<file path="src/rtl/mc_controller.sv">
// Multi-cycle MIPS control FSM: FETCH/DECODE/EXEC/MEM/WB with memory handshake timeout.
// Define MC_PERF_CNT_EN to add the cycle_cnt/instr_cnt performance counters.
module mc_controller #(
   parameter int unsigned WAIT_LIMIT = 15
`ifdef MC_PERF_CNT_EN
   ,
   parameter int unsigned PERF_W = 32
`endif
) (
   input  logic       clk,
   input  logic       reset_n,
   input  logic [5:0] op,
   input  logic [5:0] func,
   input  logic       zero,
   input  logic       imem_ack,
   input  logic       dmem_ack,
   output logic       imem_req,
   output logic       dmem_req,
   output logic       ir_write,
   output logic       pc_write,
   output logic [2:0] nPC_sel,
   output logic [1:0] RegDst,
   output logic       ALU_Asrc,
   output logic       ALU_Bsrc,
   output logic [1:0] ExtOp,
   output logic [2:0] ALUctrl,
   output logic       Mem2Reg,
   output logic       LinkPC,
   output logic       reg_write,
   output logic       mem_write,
   output logic [2:0] state,
   output logic       instr_done,
   output logic       bus_err
`ifdef MC_PERF_CNT_EN
   ,
   output logic [PERF_W-1:0] cycle_cnt,
   output logic [PERF_W-1:0] instr_cnt
`endif
);

   localparam int unsigned CntW = (WAIT_LIMIT > 1) ? $clog2(WAIT_LIMIT + 1) : 1;

   localparam logic [5:0] OpRtype = 6'h00;
   localparam logic [5:0] OpJ     = 6'h02;
   localparam logic [5:0] OpJal   = 6'h03;
   localparam logic [5:0] OpBeq   = 6'h04;
   localparam logic [5:0] OpAddiu = 6'h09;
   localparam logic [5:0] OpOri   = 6'h0d;
   localparam logic [5:0] OpLui   = 6'h0f;
   localparam logic [5:0] OpLw    = 6'h23;
   localparam logic [5:0] OpSw    = 6'h2b;
   localparam logic [5:0] FnSll   = 6'h00;
   localparam logic [5:0] FnJr    = 6'h08;
   localparam logic [5:0] FnJalr  = 6'h09;
   localparam logic [5:0] FnAddu  = 6'h21;
   localparam logic [5:0] FnSubu  = 6'h23;

   typedef enum logic [2:0] {
      StFetch  = 3'd0,
      StDecode = 3'd1,
      StExec   = 3'd2,
      StMem    = 3'd3,
      StWb     = 3'd4
   } state_e;

   state_e            state_q, state_d;
   logic [CntW-1:0]   wait_q, wait_d;

   logic rtype, is_addu, is_subu, is_sll, is_jr, is_jalr;
   logic is_j, is_jal, is_beq, is_addiu, is_ori, is_lui, is_lw, is_sw;
   logic is_imm, is_alu_r, at_limit;

   always_comb begin
      rtype    = (op == OpRtype);
      is_addu  = rtype && (func == FnAddu);
      is_subu  = rtype && (func == FnSubu);
      is_sll   = rtype && (func == FnSll);
      is_jr    = rtype && (func == FnJr);
      is_jalr  = rtype && (func == FnJalr);
      is_j     = (op == OpJ);
      is_jal   = (op == OpJal);
      is_beq   = (op == OpBeq);
      is_addiu = (op == OpAddiu);
      is_ori   = (op == OpOri);
      is_lui   = (op == OpLui);
      is_lw    = (op == OpLw);
      is_sw    = (op == OpSw);
      is_imm   = is_addiu | is_ori | is_lui;
      is_alu_r = is_addu | is_subu | is_sll;
      at_limit = (WAIT_LIMIT != 0) && (wait_q == CntW'(WAIT_LIMIT - 1));
   end

   always_ff @(posedge clk or negedge reset_n) begin
      if (!reset_n) begin
         state_q <= StFetch;
         wait_q  <= '0;
      end else begin
         state_q <= state_d;
         wait_q  <= wait_d;
      end
   end

   always_comb begin
      state_d    = state_q;
      wait_d     = '0;
      imem_req   = 1'b0;
      dmem_req   = 1'b0;
      ir_write   = 1'b0;
      pc_write   = 1'b0;
      nPC_sel    = 3'b000;
      RegDst     = 2'b00;
      ALU_Asrc   = 1'b0;
      ALU_Bsrc   = 1'b0;
      ExtOp      = 2'b00;
      ALUctrl    = 3'b000;
      Mem2Reg    = 1'b0;
      LinkPC     = 1'b0;
      reg_write  = 1'b0;
      mem_write  = 1'b0;
      instr_done = 1'b0;
      bus_err    = 1'b0;

      unique case (state_q)
         StFetch: begin
            imem_req = 1'b1;
            if (imem_ack) begin
               ir_write = 1'b1;
               pc_write = 1'b1;
               state_d  = StDecode;
            end else if (at_limit) begin
               bus_err = 1'b1;
            end else begin
               wait_d = wait_q + CntW'(1);
            end
         end
         StDecode: begin
            if (is_j || is_jal) begin
               pc_write = 1'b1;
               nPC_sel  = 3'b001;
            end
            if (is_jr || is_jalr) begin
               pc_write = 1'b1;
               nPC_sel  = 3'b010;
            end
            if (is_jal) begin
               reg_write = 1'b1;
               RegDst    = 2'b10;
               LinkPC    = 1'b1;
            end
            if (is_jalr) begin
               reg_write = 1'b1;
               RegDst    = 2'b01;
               LinkPC    = 1'b1;
            end
            if (is_alu_r || is_imm || is_lw || is_sw || is_beq) begin
               state_d = StExec;
            end else begin
               instr_done = 1'b1;
               state_d    = StFetch;
            end
         end
         StExec: begin
            if (is_beq) begin
               pc_write   = zero;
               nPC_sel    = 3'b011;
               instr_done = 1'b1;
               state_d    = StFetch;
            end else if (is_lw || is_sw) begin
               state_d = StMem;
            end else begin
               state_d = StWb;
            end
         end
         StMem: begin
            dmem_req  = 1'b1;
            mem_write = is_sw;
            if (dmem_ack) begin
               instr_done = is_sw;
               state_d    = is_sw ? StFetch : StWb;
            end else if (at_limit) begin
               bus_err = 1'b1;
               state_d = StFetch;
            end else begin
               wait_d = wait_q + CntW'(1);
            end
         end
         StWb: begin
            reg_write  = 1'b1;
            RegDst     = rtype ? 2'b01 : 2'b00;
            Mem2Reg    = is_lw;
            instr_done = 1'b1;
            state_d    = StFetch;
         end
         default: state_d = StFetch;
      endcase

      // ALU fields stay valid from EXEC through WB since IR is stable
      if (state_q == StExec || state_q == StMem || state_q == StWb) begin
         ALU_Asrc = is_sll;
         ALU_Bsrc = is_imm | is_lw | is_sw;
         ExtOp    = is_lui ? 2'b10 : (is_addiu | is_lw | is_sw | is_beq) ? 2'b01 : 2'b00;
         ALUctrl  = is_sll ? 3'b011 : (is_ori | is_lui) ? 3'b010 :
                    (is_subu | is_beq) ? 3'b001 : 3'b000;
      end

      if (!reset_n) begin
         imem_req   = 1'b0;
         dmem_req   = 1'b0;
         ir_write   = 1'b0;
         pc_write   = 1'b0;
         reg_write  = 1'b0;
         mem_write  = 1'b0;
         instr_done = 1'b0;
         bus_err    = 1'b0;
      end
   end

   assign state = state_q;

`ifdef MC_PERF_CNT_EN
   always_ff @(posedge clk or negedge reset_n) begin
      if (!reset_n) begin
         cycle_cnt <= '0;
         instr_cnt <= '0;
      end else begin
         cycle_cnt <= cycle_cnt + PERF_W'(1);
         if (instr_done) instr_cnt <= instr_cnt + PERF_W'(1);
      end
   end
`endif

endmodule

</file>
<file path="config.mk">
export PLATFORM = ihp-sg13g2
export DESIGN_NAME = mc_controller
export DESIGN_NICKNAME = d
export VERILOG_FILES = /design/src/rtl/mc_controller.sv
export SDC_FILE = /design/constraint.sdc
export NUM_CORES = 1
export LEC_CHECK = 0
export CORE_AREA = 20 20 83 86
export CTS_CLUSTER_DIAMETER = 120
export DETAILED_ROUTE_END_ITERATION = 8
export DIE_AREA = 0 0 103 106
export DONT_BUFFER_PORTS = 1
export PLACE_DENSITY = 0.62
export SKIP_LAST_GASP = 1
export SLEW_MARGIN = 40
export SYNTH_ARGS = -nofsm -noshare
export SYNTH_HDL_FRONTEND = slang
export SYNTH_SLANG_ARGS = --single-unit
</file>
<file path="constraint.sdc">
create_clock -name clk -period 0.85 [get_ports clk]
set_input_delay 0.0425 -clock clk [delete_from_list [all_inputs] [get_ports clk]]
set_output_delay 0.0425 -clock clk [all_outputs]
set_load 0.01 [all_outputs]
</file>
# Word level (Yosys, flattened, before mapping)
# Cells that the tools add are included.
[word_totals]
reg_bits = 7
in_bits = 17
out_inout_bits = 25
word_cells = 110
[op_classes]
addsub = 1
eq_ne = 19
n_mux = 59
n_bitwise = 11
reduce_logical = 18
[op_table]
columns = ["operator", "n"]
rows = [
  ["$mux 1", 32],
  ["$eq 6x4->1 const B", 5],
  ["$eq 6x6->1 const B", 4],
  ["$mux 3", 7],
  ["$mux 2", 9],
  ["$eq 6x2->1 const B", 2],
  ["$logic_not 6->1", 2],
  ["$mux 4", 3],
  ["$pmux 3 s4", 1],
  ["$or 1x1->1", 11],
  ["$logic_or 1x1->1", 9],
  ["$pmux 4 s2", 1],
  ["$eq 3x2->1 const B", 2],
  ["$eq 6x3->1 const B", 1],
  ["$pmux 3 s2", 1],
  ["$logic_and 1x1->1", 5],
  ["$add 4x1->4 const B", 1],
  ["$eq 4x4->1 const B", 1],
  ["$pmux 1 s2", 2],
  ["$pmux 1 s4", 1],
  ["$pmux 2 s2", 1],
  ["$eq 3x1->1 const B", 1],
  ["$eq 3x3->1 const B", 1],
  ["$logic_not 3->1", 1],
  ["other kinds (4)", 4],
]

# Logic depth before layout (Yosys ltp)
# Gate-level depths: netlist of run 1.
[logic_depth]
depth_word = 11
depth_mapped = 6
ltp_nobuf = 5

# Worst setup path after synthesis of run 1
# OpenSTA, ideal clock, no wires.
[synth_path]
path_type = "flip-flop to output port"
startpoint = "reg state_q[0], in the netlist state[0]"
endpoint = "out ALUctrl[0]"
t_arrival_ns = 0.834
required_time_ns = 0.808
slack_ns = -0.027
path_stages_with_launch = 5
n_path_buf = 1
path_cell_list = "dfrbpq_1 -> buf_2 -> nor2_1 -> a21oi_1 -> nor4_1"
[synth_via]
elab_chain_cells = 4
elab_cells_between_ends = 6
classes_between = "eq/ne: 3; mux: 1; reduce/logical: 2"
[synth_rtl]
columns = ["element", "line", "text"]
rows = [
  ["start, declared", "66", "state_e state_q, state_d;"],
  ["start signal, assigned", "95", "state_q <= StFetch;"],
  ["start signal, assigned", "98", "state_q <= state_d;"],
  ["$eq 3x2->1", "198", "if (state_q == StExec || state_q == StMem || state_q == StWb) begin"],
  ["$logic_or 1x1->1", "198", ""],
  ["$logic_or 1x1->1 (*)", "198", ""],
  ["$mux 2 (*)", "198", ""],
  ["end, declared", "26", "output logic [2:0] ALUctrl,"],
]
# Every way passes the cells marked *; elsewhere a longest branch is shown, timed or not.

# Worst setup path in the final report of run 1
[layout_path]
startpoint = "reg state_q[0], in the netlist state[0]"
endpoint = "out bus_err"
[layout_via]
elab_chain_cells = 3
elab_cells_between_ends = 4
classes_between = "eq/ne: 1; mux: 2; reduce/logical: 1"
[layout_rtl]
columns = ["element", "line", "text"]
rows = [
  ["$eq 3x2->1 / $logic_not 3->1 (equally long branches)", "123", "unique case (state_q)"],
  ["$pmux 1 s2 (*)", "123", ""],
  ["$mux 1 (*)", "206", "if (!reset_n) begin"],
  ["end, declared", "33", "output logic bus_err"],
]
# Marked as above.

==> results of run 1 <==
[power by group through the flow]
stage	clock network [W]	logic [W]	registers [W]
2_1_floorplan	0	0.000112	0.000487
3_3_place_gp	0	0.000160	0.000481
3_5_place_dp	0	0.000163	0.000482
4_1_cts	0.000153	0.000201	0.000477
5_1_grt	0.000171	0.000258	0.000480
6_report	0.000154	0.000237	0.000479
[area by class of cell]
class,instances,share of cell area (%)
Timing Repair Buffer,54,23.4
Clock buffer,3,1.31
Multi-Input combinational cell,102,55.1
Clock inverter,1,0.262
Sequential cell,7,16.8
Tie cell,2,0.699
Inverter,8,2.45
[how the worst max path moves through the flow]
stage / start / endpoint / slack (ns) / cells after the start
after floorplan: state[0] / ExtOp[1] / 0.008 / 4
after global placement: state[0] / bus_err / -0.01 / 5
after detailed placement: state[0] / bus_err / -0.01 / 5
after CTS: state[1] / RegDst[0] / -0.11 / 5
after global routing: state[1] / reg_write / -0.20 / 5
final: state[0] / bus_err / -0.14 / 5
[per-stage QoR]
step	area [µm²]	power [W]	hold WS, ns	utilization (%)	worst slack (ns)
finish	2080	0.000870	0.00324	55.0	-0.137
global route	2080	0.000909	0.00789	55.0	-0.203
CTS	1920	0.000831	0.00117	50.8	-0.106
detailed placement	1670	0.000645	0.145	44.2	-0.0137
global placement	1670	0.000642	0.145	44.2	-0.0122
floorplan	1440	0.000599	0.124	-	0.00821
[per-layer routing]
layer   wire [µm]  vias to the layer above
Metal1          -                      547
Metal2       2610                      462
Metal4         56                        0
Metal3       1700                       20
Metal5          0                        -
[registers in the layout (all words and copies together) (netlist names)]
signal	count
state	3
wait_q	4
[critical path, cell delays in order (launching register included)]
cell and delay, ns:
dfrbpq_2 0.22, buf_8 0.09, nor3_2 0.09, o21ai_1 0.12, nor4_2 0.14, buf_2 0.12
[synthesized netlist by cell type]
master | instances | area, µm²
a21o_1 | 1 | 12.7
inv_1 | 8 | 43.5
nand2b_1 | 3 | 27.2
nor4_2 | 1 | 21.8
o21ai_1 | 6 | 54.4
nor2b_2 | 1 | 12.7
a22oi_1 | 6 | 65.1
and2_1 | 5 | 45.4
buf_2 | 1 | 9.07
and3_2 | 1 | 12.7
a221oi_1 | 1 | 14.5
nand2_1 | 14 | 102
nor3_2 | 1 | 16.3
or2_1 | 3 | 27.2
a21oi_1 | 10 | 90.7
nor2_1 | 9 | 65.3
and3_1 | 1 | 12.7
nand3b_1 | 2 | 25.4
buf_1 | 2 | 14.5
tielo | 1 | 7.26
or3_1 | 3 | 38.1
or4_1 | 1 | 14.5
nor2b_1 | 8 | 72.6
buf_4 | 1 | 14.5
nand4_1 | 4 | 43.5
and4_1 | 1 | 14.5
dfrbpq_1 | 7 | 343
nor4_1 | 3 | 32.7
nor2_2 | 2 | 21.8
nand3_1 | 7 | 63.5
or3_2 | 1 | 14.5
mux2_1 | 1 | 18.1
nor3_1 | 6 | 54.4
[repair_timing]
action / in CTS / in global routing
gates cloned: 0 / 0
hold buffers: 1 / 1
hold endpoints to repair: 7 / 1
endpoints found under the setup margin: 21 / 26
pin swaps: 14 / 16
setup buffers: 11 / 6
resized for setup: 27 / 20
[cells by family after synthesis]
logic type / Yosys count / synth area share [%]
AOI/OAI and AO/OA: 24 / 16.7
buffers and inverters: 12 / 5.73
DFF: 7 / 24.0
muxes: 1 / 1.27
other: 1 / 0.509
and+or+nand+nor: 77 / 51.8
==> impl_metrics.csv, run 1 <==
group,metric,value,unit
placed_design,gp_congestion,0.536,
timing,max_freq,1010,MHz
timing,hold_violations,0,
power_and_ir_drop,vdd_drop_max,0.00334,V
power_and_ir_drop,seq_power_share,55.0,%
drt,drt-total-wl,4360,µm
timing,setup_tns,-1.81,ns
timing,timing.final.max_slew_violations,0,
flow_run,drv_cap,0,
grt,gr-usage-all-layers,5.54,%
drt,detail_route.first_pass.iterations,4,
logic_synthesis,yosysSeqAreaShare,24.0,%
power_and_ir_drop,p_leak,115,nW
power_and_ir_drop,clockPowerShare,17.7,%
floorplan,num_rows,16,
setup_path,startpoint_type,"flop",
power_and_ir_drop,p_sw_share,24.8,%
final_layout,fin_cells,177,
placed_design,io_buffers,0,
placed_design,dp_cells,154,
timing,skew,0.00251,ns
grt,grt_pass1_wl,6620,µm
timing,fin_crit,0.987,ns
setup_path,rrSetupSlack,-0.05,ns
setup_path,worst-path-max-fanout,6,
clock_network,cts_tree,"done",
timing,drv_fanout,0,
placed_design,dp_hpwl,3390,µm
floorplan,core,3770,µm²
timing,timing.final.ws_setup,-0.137,ns
grt,grt.overflow.total,0,
drt,avgViaCountPerCell,5.81,
clock_network,numClockSinks,7,
final_layout,area_growth_syn_to_layout,45.5,%
worst_hold_path,hp-class,"in2reg",
power_and_ir_drop,power_frac_comb,27.3,%
final_layout,layout_common_cells,"buf_1 (34), buf_2 (18), nand2_1 (11)",
final_layout,multi_input_area,1140,µm²
final_layout,seqCellArea,348,µm²
worst_hold_path,min_to,"state[0]",
timing,finalSetupViolCount,25,
floorplan,die_width,103,µm
setup_path,crit_type,"reg2out",
worst_hold_path,min_path_cells,2,
floorplan,taps,0,
drt,drc,0,
final_layout,nNetsFinal,195,
clock_network,htree_levels,1,
grt,grt_pass1_vias,1003,
logic_synthesis,ys_ff_latch,7,
timing,grt_setup_unrepaired,"true",
clock_network,cts_buffers,3,
timing,finalCritPeriodShare,116,%
power_and_ir_drop,power.internal,0.000654,W
power_and_ir_drop,power_density,419,nW/µm²
logic_synthesis,syn-instance-count,122,
run_status,violations,"setup timing",
final_layout,final_common_cell,"buf_1",
setup_path,worstPathArrival,0.94,ns
logic_synthesis,synth_cell_types,33,
grt,grtUsagemetal4,0,%
final_layout,fill_cells,232,
timing,tightest_slew,0.214,ns
floorplan,die_area,10900,µm²
clock_network,path_clk_slew,0.05,ns
clock_network,clk_latency,0.16,ns
drt,wl_per_cell,24.7,µm
floorplan,io_pins,42,
drt,drt-initial-drc-count,76,
grt,metal3_usage,7.77,%
grt,use_metal2,15.6,%
logic_synthesis,ys_warn_count,1,
setup_path,cp.required,0.81,ns
power_and_ir_drop,p_sw,0.000216,W
floorplan,die_h,106,µm
grt,top_usage_layer,"Metal2",
floorplan,start_util,37.8,%
timing,maxSlewHeadroom,91.5,%
setup_path,worstSetupEndpointType,"output port",
grt,antenna_found_initial,0,
clock_network,root_buffer,"buf_2",
logic_synthesis,syn_area,1430,µm²
setup_path,rr_startpoint,"state[1]",
drt,ant_nets,0,
grt,grt_max_degree,11,
final_layout,drive_gt1_share,34.5,%
final_layout,antenna_cells,0,
drt,dr_total_vias,1029,
setup_path,timing.rr.end,"state[1]",
setup_path,rr_worst_depth,6,
worst_hold_path,worstHoldStart,"imem_ack",
run_status,status,"complete, but fails checks",
logic_synthesis,postSynthAreaPerCell,11.7,µm²
clock_network,clk_path_buf_depth,2,
No activity file was read; power rests on OpenSTA's default activity.
==> run 2: changes to the inputs <==
--- a/config.mk
+++ b/config.mk
@@ -11,6 +11,7 @@
 export DIE_AREA = 0 0 103 106
 export DONT_BUFFER_PORTS = 1
 export PLACE_DENSITY = 0.62
+export SKIP_CTS_REPAIR_TIMING = 1
 export SKIP_LAST_GASP = 1
 export SLEW_MARGIN = 40
 export SYNTH_ARGS = -nofsm -noshare
==> impl_metrics.csv, run 2 (same netlist as run 1, synthesis figures left out) <==
group,metric,value,unit
drt,drc,0,
floorplan,die_width,103,µm
grt,gr-usage-all-layers,5.24,%
timing,timing.final.ws_setup,-0.126,ns
setup_path,cp.required,0.81,ns
setup_path,worstPathArrival,0.93,ns
placed_design,dp_hpwl,3390,µm
final_layout,fin_cells,168,
floorplan,taps,0,
timing,setup_tns,-1.50,ns
timing,drv_fanout,0,
clock_network,htree_levels,1,
grt,grt.overflow.total,0,
power_and_ir_drop,power_frac_comb,25.4,%
timing,hold_ws,0.00721,ns
placed_design,pre_cts_ws,-0.0137,ns
final_layout,layout_common_cells,"buf_1 (27), buf_2 (19), nand2_1 (11)",
placed_design,gp_congestion,0.536,
drt,drt-initial-drc-count,88,
timing,skew,0.000657,ns
timing,hold_violations,0,
floorplan,num_rows,16,
power_and_ir_drop,p_sw_share,24.3,%
grt,grt_pass1_wl,6220,µm
clock_network,numClockSinks,7,
timing,grt_setup_unrepaired,"true",
power_and_ir_drop,total_power,0.000842,W
final_layout,drive_gt1_share,31.5,%
clock_network,clk_latency,0.15,ns
floorplan,core,3770,µm²
setup_path,worstSetupEndpointType,"output port",
grt,antenna_found_initial,0,
drt,drt-total-wl,4260,µm
worst_hold_path,hp-class,"in2reg",
power_and_ir_drop,vdd_drop_max,0.00253,V
floorplan,io_pins,42,
timing,max_freq,1030,MHz
final_layout,antenna_cells,0,
floorplan,die_area,10900,µm²
timing,timing.final.max_slew_violations,0,
power_and_ir_drop,power_density,436,nW/µm²
final_layout,largest_reg_flops,4,
clock_network,clk_path_buf_depth,2,
timing,finalSetupViolCount,19,
timing,tightest_slew,0.210,ns
run_status,violations,"setup timing",
power_and_ir_drop,p_leak,121,nW
drt,detail_route.first_pass.iterations,4,
setup_path,startpoint_type,"flop",
timing,fin_crit,0.976,ns
clock_network,cts_buffers,3,
floorplan,start_util,37.8,%
drt,dr_total_vias,1022,
final_layout,regMostFlops,"wait_q",
clock_network,root_buffer,"buf_2",
clock_network,path_clk_slew,0.04,ns
flow_run,drv_cap,0,
final_layout,nNetsFinal,186,
timing,maxSlewHeadroom,91.6,%
power_and_ir_drop,p_sw,0.000204,W
power_and_ir_drop,clockPowerShare,17.9,%
timing,finalCritPeriodShare,115,%
grt,grt_pass1_vias,954,
floorplan,die_h,106,µm
run_status,status,"complete, but fails checks",
drt,wl_per_cell,25.3,µm
drt,ant_nets,0,
power_and_ir_drop,power.internal,0.000637,W
final_layout,fill_cells,242,
placed_design,io_buffers,0,
final_layout,area_growth_syn_to_layout,35.4,%
drt,avgViaCountPerCell,6.08,
grt,grt_max_degree,12,
setup_path,worst-path-max-fanout,6,
setup_path,crit_type,"reg2out",
final_layout,final_common_cell,"buf_1",
placed_design,dp_cells,154,
power_and_ir_drop,seq_power_share,56.8,%
clock_network,cts_tree,"done",
run 2: changes by cell type in the layout (fill, tap and decap cells not counted), sizes merged:
| cell | before | now |
|---|---|---|
| buf | 55 | 46 |
run 2: final timing paths:
| kind | start | end | slack [ns] | depth (start not counted) |
|---|---|---|---|---|
| max | state[1] | bus_err | -0.13 | 5 |
| min | imem_ack | state[0] | 0.007 | 2 |
| max reg2reg | state[1] | wait_q[1] | 0 | 5 |
| min reg2reg | state[2] | state[0] | 0.40 | 2 |
| max in group asynchronous | reset_n | state[2] | 0.30 | 1 |
| min in group asynchronous | reset_n | state[0] | 0.53 | 1 |
run 2: per-stage QoR:
stage | cell area (µm²) | util, %
4_1_cts | 1700 | 45.1
3_3_place_gp | 1670 | 44.2
2_1_floorplan | 1440 | -
5_1_grt | 1930 | 51.2
6_report | 1930 | 51.2
3_5_place_dp | 1670 | 44.2
run 2: metal layers:
layer   global-route usage, %  routed length [µm]
Metal4                      0                  52
Metal5                      0                   0
Metal2                   14.4                2470
Metal3                   7.60                1740
run 2: power by group through the flow:
| stage | clock network [W] | registers, W | logic, W |
|---|---|---|---|
| floorplan | 0 | 0.000487 | 0.000112 |
| global placement | 0 | 0.000481 | 0.000160 |
| detailed placement | 0 | 0.000482 | 0.000163 |
| CTS | 0.000153 | 0.000476 | 0.000163 |
| global route | 0.000171 | 0.000479 | 0.000232 |
| finish | 0.000150 | 0.000478 | 0.000213 |
run 2: critical path: stages, from the launching register on:
cell      delay [ns]
dfrbpq_2        0.20
buf_1           0.10
nor3_2          0.11
o21ai_1         0.14
nor4_2          0.12
buf_2           0.12
run 2: area by class of cell:
type | count | area, µm² | share of cell area, %
inverters | 8 | 50.8 | 2.63
clock buffers | 3 | 27.2 | 1.41
repair buffers | 45 | 374 | 19.4
tie cells | 2 | 14.5 | 0.752
multi-input cells | 102 | 1110 | 57.5
flip-flops and latches | 7 | 348 | 18.0
clock inverters | 1 | 5.44 | 0.282
==> run 3: changes to the inputs <==
--- a/config.mk
+++ b/config.mk
@@ -6,10 +6,12 @@
 export NUM_CORES = 1
 export LEC_CHECK = 0
 export CORE_AREA = 20 20 83 86
+export CTS_BUF_LIST = sg13g2_buf_4
 export CTS_CLUSTER_DIAMETER = 120
 export DETAILED_ROUTE_END_ITERATION = 8
 export DIE_AREA = 0 0 103 106
 export DONT_BUFFER_PORTS = 1
+export GPL_ROUTABILITY_DRIVEN = 0
 export PLACE_DENSITY = 0.62
 export SKIP_CTS_REPAIR_TIMING = 1
 export SKIP_LAST_GASP = 1
==> impl_metrics.csv, run 3 (same netlist as run 1, synthesis figures left out) <==
group,metric,value,unit
run_status,status,"complete, but fails checks",
run_status,violations,"hold timing, setup timing",
clock_network,clk_latency,0.16,ns
final_layout,drive_gt1_share,31.5,%
drt,detail_route.first_pass.iterations,4,
clock_network,path_clk_slew,0.03,ns
grt,grt_pass1_wl,6220,µm
floorplan,core,3770,µm²
setup_path,rr_worst_depth,5,
worst_hold_path,hp-class,"in2reg",
final_layout,nNetsFinal,186,
clock_network,cts_tree,"done",
grt,antenna_found_initial,0,
floorplan,die_width,103,µm
timing,hold_violations,1,
drt,drt-initial-drc-count,88,
floorplan,start_util,37.8,%
clock_network,htree_levels,1,
setup_path,timing.rr.end,"wait_q[1]",
placed_design,pre_cts_ws,-0.0137,ns
drt,drc,0,
final_layout,layout_common_cells,"buf_1 (27), buf_2 (16), nand2_1 (11)",
floorplan,io_pins,42,
drt,dr_total_vias,1013,
floorplan,die_area,10900,µm²
setup_path,worstPathArrival,0.94,ns
clock_network,cts_buffers,3,
flow_run,drv_cap,0,
timing,skew,0.000397,ns
power_and_ir_drop,p_leak,121,nW
timing,fin_crit,0.981,ns
final_layout,multi_input_area,1110,µm²
timing,hold_ws,-0.000819,ns
worst_hold_path,worstHoldStart,"imem_ack",
clock_network,numClockSinks,7,
drt,wl_per_cell,25.3,µm
floorplan,die_h,106,µm
setup_path,crit_type,"reg2out",
timing,tightest_slew,0.210,ns
final_layout,fill_cells,241,
setup_path,rrSetupSlack,0,ns
timing,grt_setup_unrepaired,"true",
clock_network,root_buffer,"buf_4",
clock_network,clk_path_buf_depth,2,
drt,drt-total-wl,4250,µm
worst_hold_path,min_path_cells,2,
drt,ant_nets,0,
power_and_ir_drop,power_density,465,nW/µm²
timing,finalCritPeriodShare,115,%
grt,grt_max_degree,12,
timing,drv_fanout,0,
setup_path,rr_startpoint,"state[1]",
power_and_ir_drop,vdd_drop_max,0.00258,V
setup_path,worst-path-max-fanout,6,
worst_hold_path,min_to,"state[0]",
final_layout,seqCellArea,348,µm²
drt,routedLengthmetal2,2460,µm
final_layout,regMostFlops,"wait_q",
final_layout,antenna_cells,0,
final_layout,area_growth_syn_to_layout,36.5,%
setup_path,worstSetupEndpointType,"output port",
final_layout,final_common_cell,"buf_1",
floorplan,taps,0,
drt,wl_metal3,1720,µm
grt,gr-usage-all-layers,5.24,%
timing,maxSlewHeadroom,91.6,%
placed_design,io_buffers,0,
grt,grt_pass1_vias,954,
timing,finalSetupViolCount,19,
drt,avgViaCountPerCell,6.03,
timing,timing.final.ws_setup,-0.131,ns
timing,timing.final.max_slew_violations,0,
drt,wl_metal4,61,µm
placed_design,dp_hpwl,3390,µm
setup_path,startpoint_type,"flop",
floorplan,num_rows,16,
grt,grt.overflow.total,0,
setup_path,cp.required,0.81,ns
final_layout,largest_reg_flops,4,
timing,max_freq,1020,MHz
## run 3: report_power, final
part	switching (W)	total (W)	internal, W
sequential	0.00000942	0.000479	0.000470
clock	0.0000804	0.000213	0.000132
combinational	0.000117	0.000213	0.0000958
total	0.000207	0.000905	0.000698
## run 3: how the worst max path moves through the flow
stage | to | startpoint | slack [ns]
after global placement | bus_err | state[0] | -0.01
final | bus_err | state[1] | -0.13
after global routing | bus_err | state[1] | -0.20
after detailed placement | bus_err | state[0] | -0.01
after CTS | bus_err | state[0] | -0.20
after floorplan | ExtOp[1] | state[0] | 0.008
## run 3: area by class of cell
type	instances	area share (%)
multi-input combinational	102	57.0
timing repair buffer	45	19.2
sequential	7	17.9
inverter	8	2.61
clock buffer	3	2.24
tie	2	0.746
clock inverter	1	0.280
## run 3: through the flow
stage | instances | cell area [µm²] | utilization (%) | total power, W | setup TNS [ns]
after floorplan | 123 | 1440 | - | 0.000599 | 0
after global routing | 168 | 1950 | 51.6 | 0.000948 | -2.82
after CTS | 158 | 1720 | 45.5 | 0.000857 | -2.39
final | 168 | 1950 | 51.6 | 0.000905 | -1.57
after detailed placement | 154 | 1670 | 44.2 | 0.000645 | -0.0186
after global placement | 154 | 1670 | 44.2 | 0.000642 | -0.0122
## run 3: worst max-delay path, cell delays in order (launching register included)
cell and delay (ns):
dfrbpq_2 0.20, buf_1 0.10, nor3_2 0.11, o21ai_1 0.14, nor4_2 0.11, buf_2 0.12
## run 3: metal layers
layer	vias up	track usage [%]	part of all wire [%]
Metal5	-	0	0
Metal4	0	0	1.4
Metal3	14	7.60	41
Metal2	471	14.4	58
Metal1	528	-	-
